**src/rtl/qpsk_pkg.sv**
```systemverilog
// Shared definitions for the QPSK receive chain: I/Q field layout,
// reduction modes and the collapser state encoding.
package qpsk_pkg;

  // Field positions inside a packed {I, Q} word
  localparam int I_MSB = 31;
  localparam int I_LSB = 16;
  localparam int Q_MSB = 15;
  localparam int Q_LSB = 0;

  // Group reduction modes
  localparam int MODE_PICK = 0;
  localparam int MODE_AVG  = 1;

  // Collapser FSM: COLLECT while gathering a group, HOLD while a result is pending
  typedef enum logic {
    ST_COLLECT = 1'b0,
    ST_HOLD    = 1'b1
  } state_e;

endpackage

```
**src/rtl/iq_accumulator.sv**
```systemverilog
// One signed 16-bit lane accumulator. The result port already includes the
// sample currently presented, so the final sample of a group never needs an
// extra cycle before the averaged value is available.
module iq_accumulator #(
  parameter int SHIFT = 2
) (
  input  logic        clk,
  input  logic        rst_n,
  input  logic        i_clear,
  input  logic        i_load,
  input  logic        i_add,
  input  logic [15:0] i_sample,
  output logic [15:0] o_result
);

  localparam int AW = 16 + SHIFT;

  logic signed [AW-1:0] r_acc;
  logic signed [AW-1:0] w_sample_ext;
  logic signed [AW-1:0] w_sum;

  assign w_sample_ext = {{SHIFT{i_sample[15]}}, i_sample};
  assign w_sum        = r_acc + w_sample_ext;
  // Taking bits [AW-1:SHIFT] is an arithmetic shift right with floor rounding;
  // the slice is exactly 16 bits wide, which is the kept result.
  assign o_result     = w_sum[AW-1:SHIFT];

  // Accumulator register: clear wins over load, load wins over add
  always_ff @(posedge clk or negedge rst_n) begin
    if (!rst_n) begin
      r_acc <= '0;
    end else if (i_clear) begin
      r_acc <= '0;
    end else if (i_load) begin
      r_acc <= w_sample_ext;
    end else if (i_add) begin
      r_acc <= w_sum;
    end
  end

endmodule

```
**src/rtl/sample_collapser.sv**
```systemverilog
// Collapses each group of N consecutive {I, Q} words into one word, either by
// picking a fixed phase or by averaging. A tlast inside a group discards the
// partial group so the next group starts aligned to the frame.
module sample_collapser
  import qpsk_pkg::*;
#(
  parameter int N     = 4,
  parameter int MODE  = 1,
  parameter int PHASE = 0
) (
  input  logic        clk,
  input  logic        reset,
  input  logic [31:0] in_tdata,
  input  logic        in_tvalid,
  input  logic        in_tlast,
  output logic        in_tready,
  output logic [31:0] out_tdata,
  output logic        out_tvalid,
  input  logic        out_tready,
  output logic [15:0] drop_cnt
);

  localparam int             CW        = $clog2(N);
  localparam logic [CW-1:0]  LAST_IDX  = CW'(N - 1);
  localparam logic [CW-1:0]  PHASE_IDX = CW'(PHASE);

  state_e        r_state;
  state_e        w_state_next;
  logic [CW-1:0] r_cnt;
  logic [31:0]   r_pick;
  logic [31:0]   r_out_data;
  logic [15:0]   r_drop_cnt;

  logic          w_acc_in;
  logic          w_acc_out;
  logic          w_at_last;
  logic          w_complete;
  logic          w_drop;
  logic          w_first;
  logic [31:0]   w_avg;
  logic [31:0]   w_pick_word;
  logic [31:0]   w_result;

  assign out_tvalid = (r_state == ST_HOLD);
  assign out_tdata  = r_out_data;
  assign drop_cnt   = r_drop_cnt;

  // Only the final sample of a group can be blocked; it is let through as
  // soon as the pending result is drained in the same cycle.
  assign w_at_last  = (r_cnt == LAST_IDX);
  assign in_tready  = !w_at_last || !out_tvalid || out_tready;

  assign w_acc_in   = in_tvalid && in_tready;
  assign w_acc_out  = out_tvalid && out_tready;
  assign w_complete = w_acc_in && w_at_last;
  assign w_drop     = w_acc_in && in_tlast && !w_at_last;
  assign w_first    = w_acc_in && (r_cnt == '0);

  // Lane 0 carries Q (low half), lane 1 carries I (high half)
  generate
    for (genvar gi = 0; gi < 2; gi++) begin : g_lane
      iq_accumulator #(
        .SHIFT (CW)
      ) u_lane (
        .clk      (clk),
        .rst_n    (reset),
        .i_clear  (w_drop),
        .i_load   (w_first),
        .i_add    (w_acc_in && !w_first),
        .i_sample (in_tdata[gi*16 +: 16]),
        .o_result (w_avg[gi*16 +: 16])
      );
    end
  endgenerate

  // When the kept phase is the last one it is taken straight from the input
  assign w_pick_word = (PHASE == N - 1) ? in_tdata : r_pick;
  assign w_result    = (MODE == MODE_AVG) ? w_avg : w_pick_word;

  // Group position counter; tlast mid-group realigns it to the frame start
  always_ff @(posedge clk or negedge reset) begin
    if (!reset) begin
      r_cnt <= '0;
    end else if (w_complete || w_drop) begin
      r_cnt <= '0;
    end else if (w_acc_in) begin
      r_cnt <= r_cnt + 1'b1;
    end
  end

  // FSM state register
  always_ff @(posedge clk or negedge reset) begin
    if (!reset) begin
      r_state <= ST_COLLECT;
    end else begin
      r_state <= w_state_next;
    end
  end

  // Next state: a completing group always lands in HOLD, even while draining
  always_comb begin
    w_state_next = r_state;
    case (r_state)
      ST_COLLECT: begin
        if (w_complete) begin
          w_state_next = ST_HOLD;
        end
      end
      ST_HOLD: begin
        if (w_complete) begin
          w_state_next = ST_HOLD;
        end else if (w_acc_out) begin
          w_state_next = ST_COLLECT;
        end
      end
      default: w_state_next = ST_COLLECT;
    endcase
  end

  // Latch the selected phase as it passes
  always_ff @(posedge clk or negedge reset) begin
    if (!reset) begin
      r_pick <= '0;
    end else if (w_acc_in && (r_cnt == PHASE_IDX)) begin
      r_pick <= in_tdata;
    end
  end

  // Result register; only loads on completion, so it is stable while stalled
  always_ff @(posedge clk or negedge reset) begin
    if (!reset) begin
      r_out_data <= '0;
    end else if (w_complete) begin
      r_out_data <= w_result;
    end
  end

  // Count discarded partial groups, saturating
  always_ff @(posedge clk or negedge reset) begin
    if (!reset) begin
      r_drop_cnt <= '0;
    end else if (w_drop && (r_drop_cnt != 16'hFFFF)) begin
      r_drop_cnt <= r_drop_cnt + 16'd1;
    end
  end

endmodule

```
**config.mk**
```make
export PLATFORM = asap7
export DESIGN_NAME = sample_collapser
export DESIGN_NICKNAME = d
export VERILOG_FILES = /design/src/rtl/qpsk_pkg.sv /design/src/rtl/iq_accumulator.sv /design/src/rtl/sample_collapser.sv
export SDC_FILE = /design/constraint.sdc
export NUM_CORES = 1
export LEC_CHECK = 0
export ABC_AREA = 1
export BUFFER_PORTS_ARGS = -buffer_cell BUFx3_ASAP7_75t_R
export CORE_MARGIN = 0.75
export CORE_UTILIZATION = 60
export CORNER = BC
export CTS_CLUSTER_SIZE = 16
export DETAILED_ROUTE_END_ITERATION = 8
export PLACE_DENSITY = 0.83
export SYNTH_ARGS = -nofsm -noshare
export SYNTH_HDL_FRONTEND = slang
export SYNTH_SLANG_ARGS = --single-unit
```
**constraint.sdc**
```tcl
# times in ps, capacitances in fF
create_clock -name clk -period 490 [get_ports clk]
set_input_delay 0 -clock clk [delete_from_list [all_inputs] [get_ports clk]]
set_output_delay 0 -clock clk [all_outputs]
set_load 1 [all_outputs]
```
Word-level counts from Yosys, hierarchy flattened --
Cells that the tools add are included.
Word-level totals: bits of input ports 37, word-level logic and storage cells 42, register bits 87
Cells by class: reductions and logical operators 17, bitwise logic cells 1, add/sub/neg operators 4, muxes and demuxes 12, eq/ne operators 2
Operators by type and width (number):
- 2-to-1 mux 18 bit | 6
- adder 18 x 16 -> 18 bit | 2
- adder 16 x 1 -> 16 bit, second input constant | 1
- != test 16 bit, second input constant | 1
- logical AND 1 bit | 8
- 2-to-1 mux 2 bit | 2
- zero test 1 bit | 3
- logical OR 1 bit | 3
- 2-to-1 mux 1 bit | 3
- nonzero test 3 bit | 1
- adder 2 x 1 -> 2 bit, second input constant | 1
- == test 2 bit, second input constant | 1
- zero test 2 bit | 1
- case mux 1 bit (2 select lines) | 1
- nonzero test 2 bit | 1
- inverter 1 bit | 1

Depth between registers and ports, before layout --
Gate-level depths: netlist of run 1.
depth after elaboration 11, mapped depth 14

Cells and area by module --
From an unflattened synthesis of run 1, not the netlist that was laid out.
Second synthesis, totals: cell total of the unflattened synthesis 831, area, all modules 104.101 µm²
Modules (own cells, without submodules):
- iq_accumulator | times used 2, cells an instance 276, sequential area each 6.823 µm², area an instance 32.397 µm²
- sample_collapser | times used 1, cells an instance 279, sequential area each 19.333 µm², area an instance 39.308 µm²

Least setup slack after synthesis of run 1 --
OpenSTA, ideal clock, no wires.
path kind register -> register, from register g_lane[0].u_lane.r_acc[0], to register g_lane[0].u_lane.r_acc[10], cell stages (with the launch flop) 14, buffers on the path 0, clock period less this slack 232.1 ps, arrival 217.1 ps, slack 257.9 ps, path through DFFASRHQNx1 INVx1 NAND2x1 INVx1 FAx1 INVx1 NAND2x1 AOI21x1 NAND2x1 AO21x1 NAND2x1 XNOR2x2 AO21x1 NAND2x1
Between the ends: longest elaborated chain between the ends 4
Ends and longest elaborated chain:
- from (decl) | RTL line iq_accumulator.sv:18 | logic signed [AW-1:0] r_acc;
- from (signal assigned) | RTL line iq_accumulator.sv:35 | r_acc <= w_sample_ext;
- from (signal assigned) | RTL line iq_accumulator.sv:37 | r_acc <= w_sum;
- adder 18 x 16 -> 18 bit | RTL line iq_accumulator.sv:23 | assign w_sum = r_acc + w_sample_ext;
- 2-to-1 mux 18 bit | RTL line iq_accumulator.sv:36 | end else if (i_add) begin
- 2-to-1 mux 18 bit | RTL line iq_accumulator.sv:34 | end else if (i_load) begin
- 2-to-1 mux 18 bit | RTL line iq_accumulator.sv:32 | end else if (i_clear) begin
No other way between the ends. The select of a mux whose other input is x is not followed. A chain may end at the register's enable or synchronous reset.

Final worst setup path of run 1 --
from register r_cnt[0], to register g_lane[1].u_lane.r_acc[8]
Between the ends: longest elaborated chain between the ends 9
Ends and longest elaborated chain:
- from (decl) | RTL line sample_collapser.sv:29 | logic [CW-1:0] r_cnt;
- from (signal assigned) | RTL line sample_collapser.sv:87 | r_cnt <= r_cnt + 1'b1;
- == test 2 bit | RTL line sample_collapser.sv:50 | assign w_at_last = (r_cnt == LAST_IDX);
- zero test 1 bit | RTL line sample_collapser.sv:51, sample_collapser.sv:56
- logical OR 1 bit (2 in series) | RTL line sample_collapser.sv:51 | assign in_tready = !w_at_last || !out_tvalid || out_tready;
- logical AND 1 bit | RTL line sample_collapser.sv:53 | assign w_acc_in = in_tvalid && in_tready;
- logical AND 1 bit
- zero test 1 bit | RTL line sample_collapser.sv:69 | .i_add (w_acc_in && !w_first),
- logical AND 1 bit | RTL line sample_collapser.sv:69
- nonzero test 3 bit (no source line)
- to (signal assigned) | RTL line iq_accumulator.sv:35
- to (signal assigned) | RTL line iq_accumulator.sv:37
- to (decl) | RTL line iq_accumulator.sv:18
Parallel ways exist; a longest one is shown, timed or not.

==> results.rst, run 1 <==
.. list-table::
   :header-rows: 1

   * - Metric
     - Value
   * - Count of unique library cells instantiated by Yosys
     - 33
   * - Fraction of the yosys area taken by sequential cells
     - between 30% and 40%
   * - Kind of cell adding the most delay to the critical path
     - simple AND/OR/NAND/NOR gates
   * - Post-detail-place hpwl
     - between 1000 and 1500 µm
   * - Headroom to the max-slew limit
     - ~32%
   * - Worst Reg2Reg Path Length in Cells
     - 10
   * - Period minus WS final
     - approximately 370 ps
   * - Overflow left after global routing
     - 0
   * - Die outline height
     - between 10 and 15 µm
   * - Floorplan Core Area
     - approximately 170 µm²
   * - Drt first-iter violations
     - approximately 140
   * - N_diodes
     - 0
   * - Wirelength, routed
     - about 1900 µm
   * - Overall die area
     - 211 µm²
   * - Number of top-level design ports
     - 87
   * - Area of all placed cells without fillers
     - between 100 and 150 µm²
   * - Length of routed wiring on M2
     - around 740 µm
   * - Critical Path Sink Type
     - register
   * - Number of filler instances in the final layout
     - a little under 900
   * - Post-DR wirelength/cell
     - about 1.7 µm
   * - Most frequent cells in the layout
     - INVx1_ASAP7_75t_R, NOR2x1_ASAP7_75t_R, BUFx3_ASAP7_75t_R
   * - Worst path arrival time
     - 408 ps
   * - Sort of element at the start of the critical path
     - register
   * - Clock edge transition at the registers on the reported setup and hold paths
     - approximately 19 ps
   * - Gate count of the mapped netlist
     - slightly above 800
   * - Max-capacitance violation count
     - 0
   * - Post-CTS repair timing setup buffer count
     - 0
   * - Accumulated negative setup slack
     - 0 ps
   * - Yosys Warn Count
     - 1
   * - Required time worst endpoint
     - between 500 and 600 ps
   * - Period utilisation layout
     - around three quarters
   * - Layout cell share with drive strength beyond 1
     - between 20% and 30%
   * - CTS resizes
     - 0
   * - Hold Violations, Final
     - 0
   * - Root Driver
     - BUFx4_ASAP7_75t_R
   * - Global-route usage over all layers
     - approximately 12%
   * - Status
     - complete, no violations
   * - H-tree Lvls
     - 3
   * - Achievable frequency
     - between 2000 and 3000 MHz
   * - Number of clock buffers inserted by TritonCTS
     - 9
   * - Cell Count Post-Placement
     - between 1000 and 1500
   * - Clock tree from TritonCTS
     - done
   * - Count of buffering cells on the critical path with inverters included
     - 1
   * - Post-synthesis area per instance
     - ~0.12 µm²
   * - Power density cells
     - 16300 nW/µm²
   * - Wire length of the first global-routing pass
     - roughly 3200 µm
   * - Final setup vio count
     - 0
   * - Number of nets in the finished design
     - about 1100
   * - Standby leakage power
     - around 66 nW
   * - Maximum number of pins on one net before global-route repair
     - 88
   * - Detailed-router iteration count before antenna repair
     - 4
   * - Post-route ant nets
     - 0
   * - Most common cell after layout, fill and taps aside
     - INVx1_ASAP7_75t_R
   * - Worst path setup slack after routing
     - 117 ps
   * - Starting utilization of the core area
     - 60.3%
   * - Class of the most critical hold timing path
     - input port to register
   * - Number of non-filler instances in the completed layout
     - about 1200
   * - Worst slack after detailed placement
     - 127 ps
   * - Worst clock skew
     - 3.35 ps
   * - Routability cong.
     - approximately 0.56
   * - Slew at the pin closest to its max-slew limit
     - approximately 220 ps
   * - Max Buffers Root-to-Sink
     - 2
   * - Pins over their slew limit
     - 0
   * - # hold bufs at CTS
     - 72
   * - Worst IR Drop VDD
     - around 3.9 mV
   * - Unrepaired setup endpoints after global routing
     - no
   * - Clock Sinks
     - 87
   * - Synthesized area
     - approximately 100 µm²
   * - Number of rows in the core area
     - 48
   * - Post-DP Area
     - ~110 µm²
   * - Worst slack on hold paths
     - ~1.6 ps
   * - Width of the die
     - 14.5 µm
   * - Highest routing layer actually used
     - M5
   * - Max Fanout on Critical Path
     - 20
   * - Area growth from synthesis to final layout
     - 19.8%
   * - M3 wirelength from detailed routing
     - about 950 µm
   * - Worst hold stages
     - 6
   * - Delay of the slowest cell on the worst path
     - about 62 ps
   * - M4 Wirelength
     - 175 µm
   * - Slowest CP cell
     - DFFASRHQNx1_ASAP7_75t_R
   * - Vias
     - ~7500
   * - Register bit count reported by yosys
     - slightly below 90
   * - Critical setup path kind
     - register to register
   * - Total number of cells along the worst setup path
     - 10
   * - Port-buffer cells
     - 86
   * - Post-route DRC violation count
     - 0
   * - Via count of the first global-routing pass
     - between 7000 and 8000
   * - Detailed-route vias per instance
     - between 6 and 7
   * - Chain of cells forming the critical path
     - NOR2x2, AND2x2, NOR2x1, NAND2x1, NOR2x1, NOR2x2, INVx2, AO21x1, AO21x1, OAI21x1
   * - Insertion delay to the later sink of the worst-skew pair
     - between 40 and 50 ps
-- stage by stage --
| stage | utilization (%) | total power [mW] |
|---|---|---|
| 5_1_grt | 72.3 | 2.07 |
| 3_3_place_gp | 67.8 | 1.78 |
| 2_1_floorplan | - | 1.59 |
| 6_report | 72.3 | 1.99 |
| 3_5_place_dp | 67.8 | 1.79 |
| 4_1_cts | 72.1 | 1.99 |
-- cell type report --
class	instances	area, µm²	area share [%]
clock buffer	15	1.98	1.63
clock inverter	1	0.0729	0.0598
inverter	150	6.97	5.72
multi-input combinational	559	60.1	49.3
sequential	87	33.0	27.1
tap	96	2.80	2.30
tie	87	3.81	3.12
timing repair buffer	163	13.2	10.8
-- cell families (layout without fill, tap and decap cells) --
| family | Yosys count | count (layout) | share of synthesized area [%] |
|---|---|---|---|
| flops | 87 | 87 | 32.4 |
| simple gates | 256 | 256 | 23.4 |
| compound gates | 225 | 225 | 23.6 |
| fa+ha+maj | 14 | 14 | 1.95 |
| other cells | 1 | 87 | 0.0430 |
| buf+inv | 171 | 329 | 8.44 |
| xor+xnor | 64 | 64 | 10.1 |
-- sequential cells by signal (all words and copies together), names as in the netlist --
register,cells
r_cnt,2
out_tdata,32
g_lane.u_lane.r_acc,36
drop_cnt,16
out_tvalid,1
-- report_power, final --
part	leakage (nW)	internal, mW	total (mW)	switching, mW
combinational	54.3	0.603	1.26	0.661
clock	1.69	0.102	0.195	0.0931
sequential	10.1	0.421	0.534	0.113
total	66.0	1.13	1.99	0.867
-- path summary, 6_finish.rpt --
check	from	endpoint	slack, ps
setup / recovery	r_cnt[0]	g_lane[1].u_lane.r_acc[8]	117
hold / removal	in_tdata[5]	g_lane[0].u_lane.r_acc[5]	2
setup reg to reg	r_cnt[0]	g_lane[1].u_lane.r_acc[8]	117
hold reg to reg	drop_cnt[14]	drop_cnt[15]	45
max in group asynchronous	reset	g_lane[0].u_lane.r_acc[14]	434
min in group asynchronous	reset	out_tdata[16]	7
-- synthesized netlist by cell type (all sizes together) --
cell	count	area (µm²)
MAJ	12	1.57
AOI21	63	7.35
OAI22	1	0.146
XOR2	33	5.31
FA	2	0.408
NAND3	7	1.52
AO32	8	0.933
BUF	21	1.62
AND3	5	0.437
OA211	1	0.117
OR2	11	0.962
AOI221	1	0.204
OAI21	58	6.77
DFFASRHQN	87	33.0
INV	150	6.97
TIEHI	1	0.0437
AND2	15	1.31
OA21	15	1.53
AND4	3	0.306
AO21	74	6.47
NOR2	126	11.4
NAND2	89	7.90
AO22	4	0.525
XNOR2	31	4.97
-- per-layer routing --
layer | up-vias | track usage [%]
M1 | 2947 | -
M2 | 4101 | 27.9
M3 | 381 | 23.0
M4 | 68 | 2.40
M5 | 0 | 3.03
M6 | 0 | 0
M7 | - | 0
-- worst reg2reg max path, stage by stage (launching register included) --
cell                     delay (ps)
DFFASRHQNx1_ASAP7_75t_R          62
NOR2x2_ASAP7_75t_R               17
AND2x2_ASAP7_75t_R               19
NOR2x1_ASAP7_75t_R               38
NAND2x1_ASAP7_75t_R              29
NOR2x1_ASAP7_75t_R               49
NOR2x2_ASAP7_75t_R               45
INVx2_ASAP7_75t_R                44
AO21x1_ASAP7_75t_R               33
AO21x1_ASAP7_75t_R               18
OAI21x1_ASAP7_75t_R               6
No activity file was read; power rests on OpenSTA's default activity.
==> inputs of run 2 (changes only) <==
CORE_UTILIZATION = 54   (was 60)
PLACE_DENSITY = 0.79   (was 0.83)
clock period = 300 ps   (was 490 ps; I/O delays follow)
==> run 2 against run 1 <==
Compared with the run above: clock skew shrank 0.22 ps; combinational power is 64% higher; core utilization down 5.8 points; clock power grew 50%; count of clock-buffer cells in the layout shrank 2; cell area up 0.97%; via count hardly changed; first-iteration DRC count decreased by 33%; fmax grew 41%; die area increased by 9.9%; hold slack worse by 0.13 ps; sequential share of layout area decreased by 0.26 points.
==> results.rst, run 2 (synthesis gave the netlist of run 1 again) <==
.. list-table::
   :header-rows: 1

   * - Metric
     - Value
   * - Status
     - complete, no violations (unchanged)
   * - Insertion delay to the later sink of the worst-skew pair
     - 49 ps (was 50 ps)
   * - Number of clock buffers inserted by TritonCTS
     - 9 (unchanged)
   * - Worst path arrival time
     - 301 ps (was 408 ps)
   * - Worst slack on hold paths
     - 1.42 ps (was 1.55 ps)
   * - Worst clock skew
     - 3.13 ps (was 3.35 ps)
   * - Overflow left after global routing
     - 0 (unchanged)
   * - Endpoint of the worst-slack reg-to-reg timing path
     - r_cnt[1] (was g_lane[1].u_lane.r_acc[8])
   * - Maximum number of pins on one net before global-route repair
     - 88 (unchanged)
   * - CP Launch Point
     - r_cnt[0] (unchanged)
   * - Standby leakage power
     - 67.0 nW (was 66.0 nW)
   * - Area growth from synthesis to final layout
     - 21.0% (was 19.8%)
   * - Worst hold stages
     - 5 (was 6)
   * - Post-CTS repair timing setup buffer count
     - 0 (unchanged)
   * - Required time worst endpoint
     - 337 ps (was 525 ps)
   * - Clock Sinks
     - 87 (unchanged)
   * - Final Power
     - 3.23 mW (was 1.99 mW)
   * - Routability cong.
     - 0.558 (was 0.561)
   * - Max Buffers Root-to-Sink
     - 2 (unchanged)
   * - N_diodes
     - 0 (unchanged)
   * - Post-route ant nets
     - 0 (unchanged)
   * - Top reg by flops
     - g_lane.u_lane.r_acc (unchanged)
   * - Worst Reg2Reg Path Length in Cells
     - 8 (was 10)
   * - Power density cells
     - 26300 nW/µm² (was 16300 nW/µm²)
   * - Detailed-route vias per instance
     - 6.40 (was 6.47)
   * - M4 Wirelength
     - 197 µm (was 175 µm)
   * - Sort of element at the start of the critical path
     - register (unchanged)
   * - Final setup vio count
     - 0 (unchanged)
   * - Worst path setup slack after routing
     - 36.1 ps (was 117 ps)
   * - Number of top-level design ports
     - 87 (unchanged)
   * - Critical Path Sink Type
     - register (unchanged)
   * - Overall die area
     - 232 µm² (was 211 µm²)
   * - Starting utilization of the core area
     - 54.9% (was 60.3%)
   * - Hold Violations, Final
     - 0 (unchanged)
   * - Root Driver
     - BUFx4_ASAP7_75t_R (unchanged)
   * - Origin of the critical flop-to-flop path
     - r_cnt[0] (unchanged)
   * - Post-DR wirelength/cell
     - 1.66 µm (about the same)
   * - Class of the most critical hold timing path
     - input port to register (unchanged)
   * - Worst slack after detailed placement
     - 44.9 ps (was 127 ps)
   * - CTS resizes
     - 0 (unchanged)
   * - Critical setup path kind
     - register to register (unchanged)
   * - Clock edge transition at the registers on the reported setup and hold paths
     - 19 ps (about the same)
   * - Headroom to the max-slew limit
     - 66.5% (was 32.3%)
   * - Post-Route Utilization
     - 66.5% (was 72.3%)
   * - Vias
     - 7503 (was 7497)
   * - Max Fanout on Critical Path
     - 16 (was 20)
   * - Via count of the first global-routing pass
     - 7007 (was 7024)
   * - Cell Count Post-Placement
     - 1078 (was 1067)
   * - Length of routed wiring on M2
     - 737 µm (unchanged)
   * - Drt first-iter violations
     - 91 (was 135)
   * - Area of all placed cells without fillers
     - 123 µm² (was 122 µm²)
   * - Number of nets in the finished design
     - 1108 (was 1096)
   * - Post-detail-place hpwl
     - 1430 µm (was 1410 µm)
   * - Port-buffer cells
     - 86 (unchanged)
   * - Accumulated negative setup slack
     - 0 ps (unchanged)
   * - Pins over their slew limit
     - 0 (unchanged)
   * - Unrepaired setup endpoints after global routing
     - no (unchanged)
   * - H-tree Lvls
     - 3 (unchanged)
   * - Post-DP Area
     - 115 µm² (was 114 µm²)
   * - Footprint of the flip-flops and latches
     - 33.0 µm² (unchanged)
   * - Worst IR Drop VDD
     - 5.39 mV (was 3.88 mV)
   * - M3 wirelength from detailed routing
     - 961 µm (was 949 µm)
   * - Period minus WS final
     - 264 ps (was 373 ps)
   * - Wire length of the first global-routing pass
     - 3190 µm (was 3180 µm)
   * - Multi-input combinational cell area
     - 60.1 µm² (unchanged)
   * - Detailed-router iteration count before antenna repair
     - 3 (was 4)
   * - Layout cell share with drive strength beyond 1
     - 30.2% (was 29.5%)
   * - Number of rows in the core area
     - 50 (was 48)
   * - Achievable frequency
     - 3790 MHz (was 2680 MHz)
   * - Clock tree from TritonCTS
     - done (unchanged)
   * - Global-route usage over all layers
     - 10.6% (was 11.5%)
   * - Die outline height
     - 15.2 µm (was 14.5 µm)
   * - Width of the die
     - 15.2 µm (was 14.5 µm)
   * - Endpoint of the worst setup timing path
     - r_cnt[1] (was g_lane[1].u_lane.r_acc[8])
   * - Slew at the pin closest to its max-slew limit
     - 107 ps (was 217 ps)
   * - Number of filler instances in the final layout
     - 1081 (was 888)
   * - Max-capacitance violation count
     - 0 (unchanged)
   * - Highest routing layer actually used
     - M5 (unchanged)
   * - Largest register FFs
     - 36 (unchanged)
   * - Wirelength, routed
     - 1950 µm (was 1920 µm)
   * - Most common cell after layout, fill and taps aside
     - INVx1_ASAP7_75t_R (unchanged)
   * - Most frequent cells in the layout
     - INVx1_ASAP7_75t_R, NOR2x1_ASAP7_75t_R, BUFx3_ASAP7_75t_R (unchanged)
   * - Post-route DRC violation count
     - 0 (unchanged)
   * - Setup slack, reg-to-reg
     - 36 ps (was 117 ps)
   * - Period utilisation layout
     - 88.0% (was 76.1%)
   * - Number of non-filler instances in the completed layout
     - 1173 (was 1158)
   * - Floorplan Core Area
     - 185 µm² (was 169 µm²)
[run 2: cell count changes in the layout (fill, tap and decap cells not counted), sizes merged]
| cell | delta |
|---|---|
| BUF | +10 |
| INV | +1 |
[run 2: how the worst min path moves through the flow]
| stage | slack [ps] | from | to |
|---|---|---|---|
| 2_1_floorplan | -17 | reset | drop_cnt[0] |
| 3_3_place_gp | 21 | in_tlast | r_cnt[1] |
| 3_5_place_dp | 21 | in_tlast | r_cnt[1] |
| 4_1_cts | 0.0003 | reset | drop_cnt[12] |
| 5_1_grt | 0.2 | in_tdata[16] | g_lane[1].u_lane.r_acc[0] |
| 6_report | 1 | in_tdata[16] | g_lane[1].u_lane.r_acc[0] |
[run 2: per-layer routing]
layer,vias up,global-route usage [%]
M7,-,0
M6,0,0
M5,0,2.52
M4,61,2.43
M3,421,21.9
M2,4052,24.7
M1,2969,-
[run 2: final cells by class]
class | instances | area share, %
Tap cell | 100 | 2.37
Sequential cell | 87 | 26.8
Multi-Input combinational cell | 559 | 48.8
Tie cell | 87 | 3.09
Clock buffer | 13 | 1.33
Timing Repair Buffer | 175 | 11.8
Clock inverter | 2 | 0.118
Inverter | 150 | 5.66
[run 2: repair_timing]
item,CTS,global route
endpoints found under the setup margin,0,0
hold buffers,72,7
hold endpoints to repair,125,33
[run 2: where the power goes]
part / switching (mW) / total [mW] / internal, mW / leakage [nW]
Sequential: 0.185 / 0.871 / 0.686 / 10.1
Combinational: 1.08 / 2.07 / 0.990 / 55.5
Clock: 0.153 / 0.292 / 0.139 / 1.44
Total: 1.42 / 3.23 / 1.82 / 67.0
[run 2: worst max-delay path, stage by stage (launching register included)]
cell                     delay [ps]
DFFASRHQNx1_ASAP7_75t_R          62
NOR2x2_ASAP7_75t_R               17
AND2x2_ASAP7_75t_R               18
NOR2x1_ASAP7_75t_R               10
BUFx3_ASAP7_75t_R                25
AND2x2_ASAP7_75t_R               39
INVx2_ASAP7_75t_R                38
AND3x1_ASAP7_75t_R               26
BUFx2_ASAP7_75t_R                13
==> inputs of run 3 (changes only) <==
CORE_UTILIZATION = 50   (was 54)
PLACE_DENSITY = 0.74   (was 0.79)
==> run 3 against run 2 <==
Compared with the run above: the flow now finishes with violations (hold timing); register-to-register slack worse by 3 ps; critical path type unchanged; final cell count is 0.60% higher; die area is 7.2% higher; via count is 0.13% lower; sequential share of layout area hardly changed.
==> results.rst, run 3 (synthesis gave the netlist of run 1 again) <==
.. list-table::
   :header-rows: 1

   * - Metric
     - Value
   * - Post-detail-place hpwl
     - 1430 µm (about the same)
   * - Detailed-route vias per instance
     - 6.35 (was 6.40)
   * - Root Driver
     - BUFx4_ASAP7_75t_R (unchanged)
   * - Most common cell after layout, fill and taps aside
     - INVx1_ASAP7_75t_R (unchanged)
   * - Headroom to the max-slew limit
     - 8.89% (was 66.5%)
   * - Overall die area
     - 248 µm² (was 232 µm²)
   * - Period utilisation layout
     - 89.0% (was 88.0%)
   * - Worst Reg2Reg Path Length in Cells
     - 8 (unchanged)
   * - Post-Route Utilization
     - 61.5% (was 66.5%)
   * - Status
     - complete, but fails checks (was complete, no violations)
   * - Number of non-filler instances in the completed layout
     - 1180 (was 1173)
   * - Post-DR wirelength/cell
     - 1.65 µm (was 1.66 µm)
   * - Wire length of the first global-routing pass
     - 3260 µm (was 3190 µm)
   * - Period minus WS final
     - 267 ps (was 264 ps)
   * - Maximum number of pins on one net before global-route repair
     - 84 (was 88)
   * - Number of top-level design ports
     - 87 (unchanged)
   * - Class of the most critical hold timing path
     - input port to async pin (was input port to register)
   * - Floorplan Core Area
     - 200 µm² (was 185 µm²)
   * - Worst path arrival time
     - 305 ps (was 301 ps)
   * - Clock edge transition at the registers on the reported setup and hold paths
     - 21 ps (was 19 ps)
   * - Achievable frequency
     - 3740 MHz (was 3790 MHz)
   * - Max Buffers Root-to-Sink
     - 2 (unchanged)
   * - Largest register FFs
     - 36 (unchanged)
   * - Slew at the pin closest to its max-slew limit
     - 292 ps (was 107 ps)
   * - Via count of the first global-routing pass
     - 7130 (was 7007)
   * - Die outline height
     - 15.8 µm (was 15.2 µm)
   * - Setup slack, reg-to-reg
     - 33 ps (was 36 ps)
   * - Endpoint of the worst-slack reg-to-reg timing path
     - r_cnt[1] (unchanged)
   * - Width of the die
     - 15.8 µm (was 15.2 µm)
   * - Cell Count Post-Placement
     - 1081 (was 1078)
   * - Power share of the combinational group
     - 64.1% (was 64.0%)
   * - Worst path setup slack after routing
     - 32.9 ps (was 36.1 ps)
   * - Drt first-iter violations
     - 122 (was 91)
   * - Post-route ant nets
     - 0 (unchanged)
   * - Port-buffer cells
     - 86 (unchanged)
   * - H-tree Lvls
     - 3 (unchanged)
   * - Global-route usage over all layers
     - 10.1% (was 10.6%)
   * - Hold Violations, Final
     - 14 (was 0)
   * - Pins over their slew limit
     - 0 (unchanged)
   * - Seq pwr share
     - 27.0% (was 26.9%)
   * - Power density cells
     - 26200 nW/µm² (was 26300 nW/µm²)
   * - Worst IR Drop VDD
     - 5.98 mV (was 5.39 mV)
   * - Final Power
     - 3.22 mW (was 3.23 mW)
   * - Wirelength, routed
     - 1950 µm (about the same)
   * - Worst clock skew
     - 3.65 ps (was 3.13 ps)
   * - Number of rows in the core area
     - 52 (was 50)
   * - N_diodes
     - 0 (unchanged)
   * - Detailed-router iteration count before antenna repair
     - 4 (was 3)
   * - Max-capacitance violation count
     - 0 (unchanged)
   * - Max Fanout on Critical Path
     - 16 (unchanged)
   * - Critical Path Sink Type
     - register (unchanged)
   * - Vias
     - 7493 (was 7503)
   * - Required time worst endpoint
     - 338 ps (was 337 ps)
   * - Worst slack on hold paths
     - -4.31 ps (was 1.42 ps)
   * - Most frequent cells in the layout
     - INVx1_ASAP7_75t_R, NOR2x1_ASAP7_75t_R, BUFx3_ASAP7_75t_R (unchanged)
   * - Area growth from synthesis to final layout
     - 21.0% (about the same)
   * - Final setup vio count
     - 0 (unchanged)
   * - Violations in the final reports
     - hold timing
   * - Pint
     - 1.81 mW (was 1.82 mW)
   * - Insertion delay to the later sink of the worst-skew pair
     - 50 ps (was 49 ps)
   * - Routability cong.
     - 0.563 (was 0.558)
   * - Top reg by flops
     - g_lane.u_lane.r_acc (unchanged)
   * - Number of clock buffers inserted by TritonCTS
     - 9 (unchanged)
   * - Critical setup path kind
     - register to register (unchanged)
   * - Clock tree from TritonCTS
     - done (unchanged)
   * - NetSw
     - 1.41 mW (was 1.42 mW)
   * - Post-route DRC violation count
     - 0 (unchanged)
   * - Clock network fraction of design power
     - 8.9% (was 9.0%)
   * - Overflow left after global routing
     - 0 (unchanged)
   * - Unrepaired setup endpoints after global routing
     - no (unchanged)
   * - Standby leakage power
     - 66.7 nW (was 67.0 nW)
   * - Number of nets in the finished design
     - 1110 (was 1108)
   * - Accumulated negative setup slack
     - 0 ps (unchanged)
   * - Worst slack after detailed placement
     - 45.2 ps (was 44.9 ps)
   * - Origin of the critical flop-to-flop path
     - r_cnt[0] (unchanged)
   * - Clock Sinks
     - 87 (unchanged)
   * - Switching part of the total power
     - 43.9% (about the same)
   * - Starting utilization of the core area
     - 50.8% (was 54.9%)
   * - Sort of element at the start of the critical path
     - register (unchanged)
   * - Layout cell share with drive strength beyond 1
     - 30.4% (was 30.2%)
[run 3: cell count changes in the layout (fill, tap and decap cells not counted)]
cell	change
BUFx3_ASAP7_75t_R	-1
BUFx8_ASAP7_75t_R	-1
BUFx2_ASAP7_75t_R	+6
BUFx16f_ASAP7_75t_R	-1
[run 3: area by class of cell]
cell class                      count  area, µm²
Clock buffer                       14       1.60
Clock inverter                      2      0.146
Fill cell                        1141       77.1
Inverter                          150       6.97
Multi-Input combinational cell    559       60.1
Sequential cell                    87       33.0
Tap cell                          104       3.03
Tie cell                           87       3.81
Timing Repair Buffer              177       14.4
[run 3: what timing repair did]
item                      4_1_cts  5_1_grt
hold endpoints to repair      111        3
gates resized for setup         0        0
hold buffers                   80        3
setup buffers                   0        0
[run 3: how the worst max path moves through the flow]
stage / start / cells after the start / slack, ps / endpoint
floorplan: g_lane[0].u_lane.r_acc[0] / 13 / 68 / g_lane[0].u_lane.r_acc[10]
global placement: r_cnt[0] / 10 / 49 / drop_cnt[7]
detailed placement: r_cnt[0] / 10 / 45 / drop_cnt[7]
CTS: r_cnt[0] / 8 / 36 / r_cnt[1]
global route: r_cnt[0] / 8 / 24 / r_cnt[1]
finish: r_cnt[0] / 8 / 33 / r_cnt[1]
[run 3: power by group through the flow]
stage                     registers (mW)  clock network (mW)  logic [mW]
after detailed placement           0.883                   0        2.04
after global routing               0.884               0.304        2.16
final                              0.870               0.288        2.06
after global placement             0.882                   0        2.03
after CTS                          0.871               0.291        2.07
after floorplan                    0.865                   0        1.72
[run 3: through the flow]
stage | area (µm²) | hold WS, ps
2_1_floorplan | 105 | -16.9
3_3_place_gp | 115 | 20.9
3_5_place_dp | 115 | 20.8
4_1_cts | 123 | 0.0656
5_1_grt | 123 | 0.862
6_report | 123 | -4.31
[run 3: critical path: stages, from the launching register on]
cell                     delay [ps]
DFFASRHQNx1_ASAP7_75t_R          63
NOR2x2_ASAP7_75t_R               16
AND2x2_ASAP7_75t_R               18
NOR2x1_ASAP7_75t_R               10
BUFx3_ASAP7_75t_R                25
AND2x2_ASAP7_75t_R               40
INVx2_ASAP7_75t_R                40
AND3x1_ASAP7_75t_R               26
BUFx2_ASAP7_75t_R                14
[run 3: per-layer routing]
metal,wire [µm],vias to the layer above,global-route usage (%)
M7,0,-,0
M6,0,0,0
M5,62,0,2.95
M4,150,64,1.60
M3,944,348,20.2
M2,788,4107,24.3
M1,-,2974,-
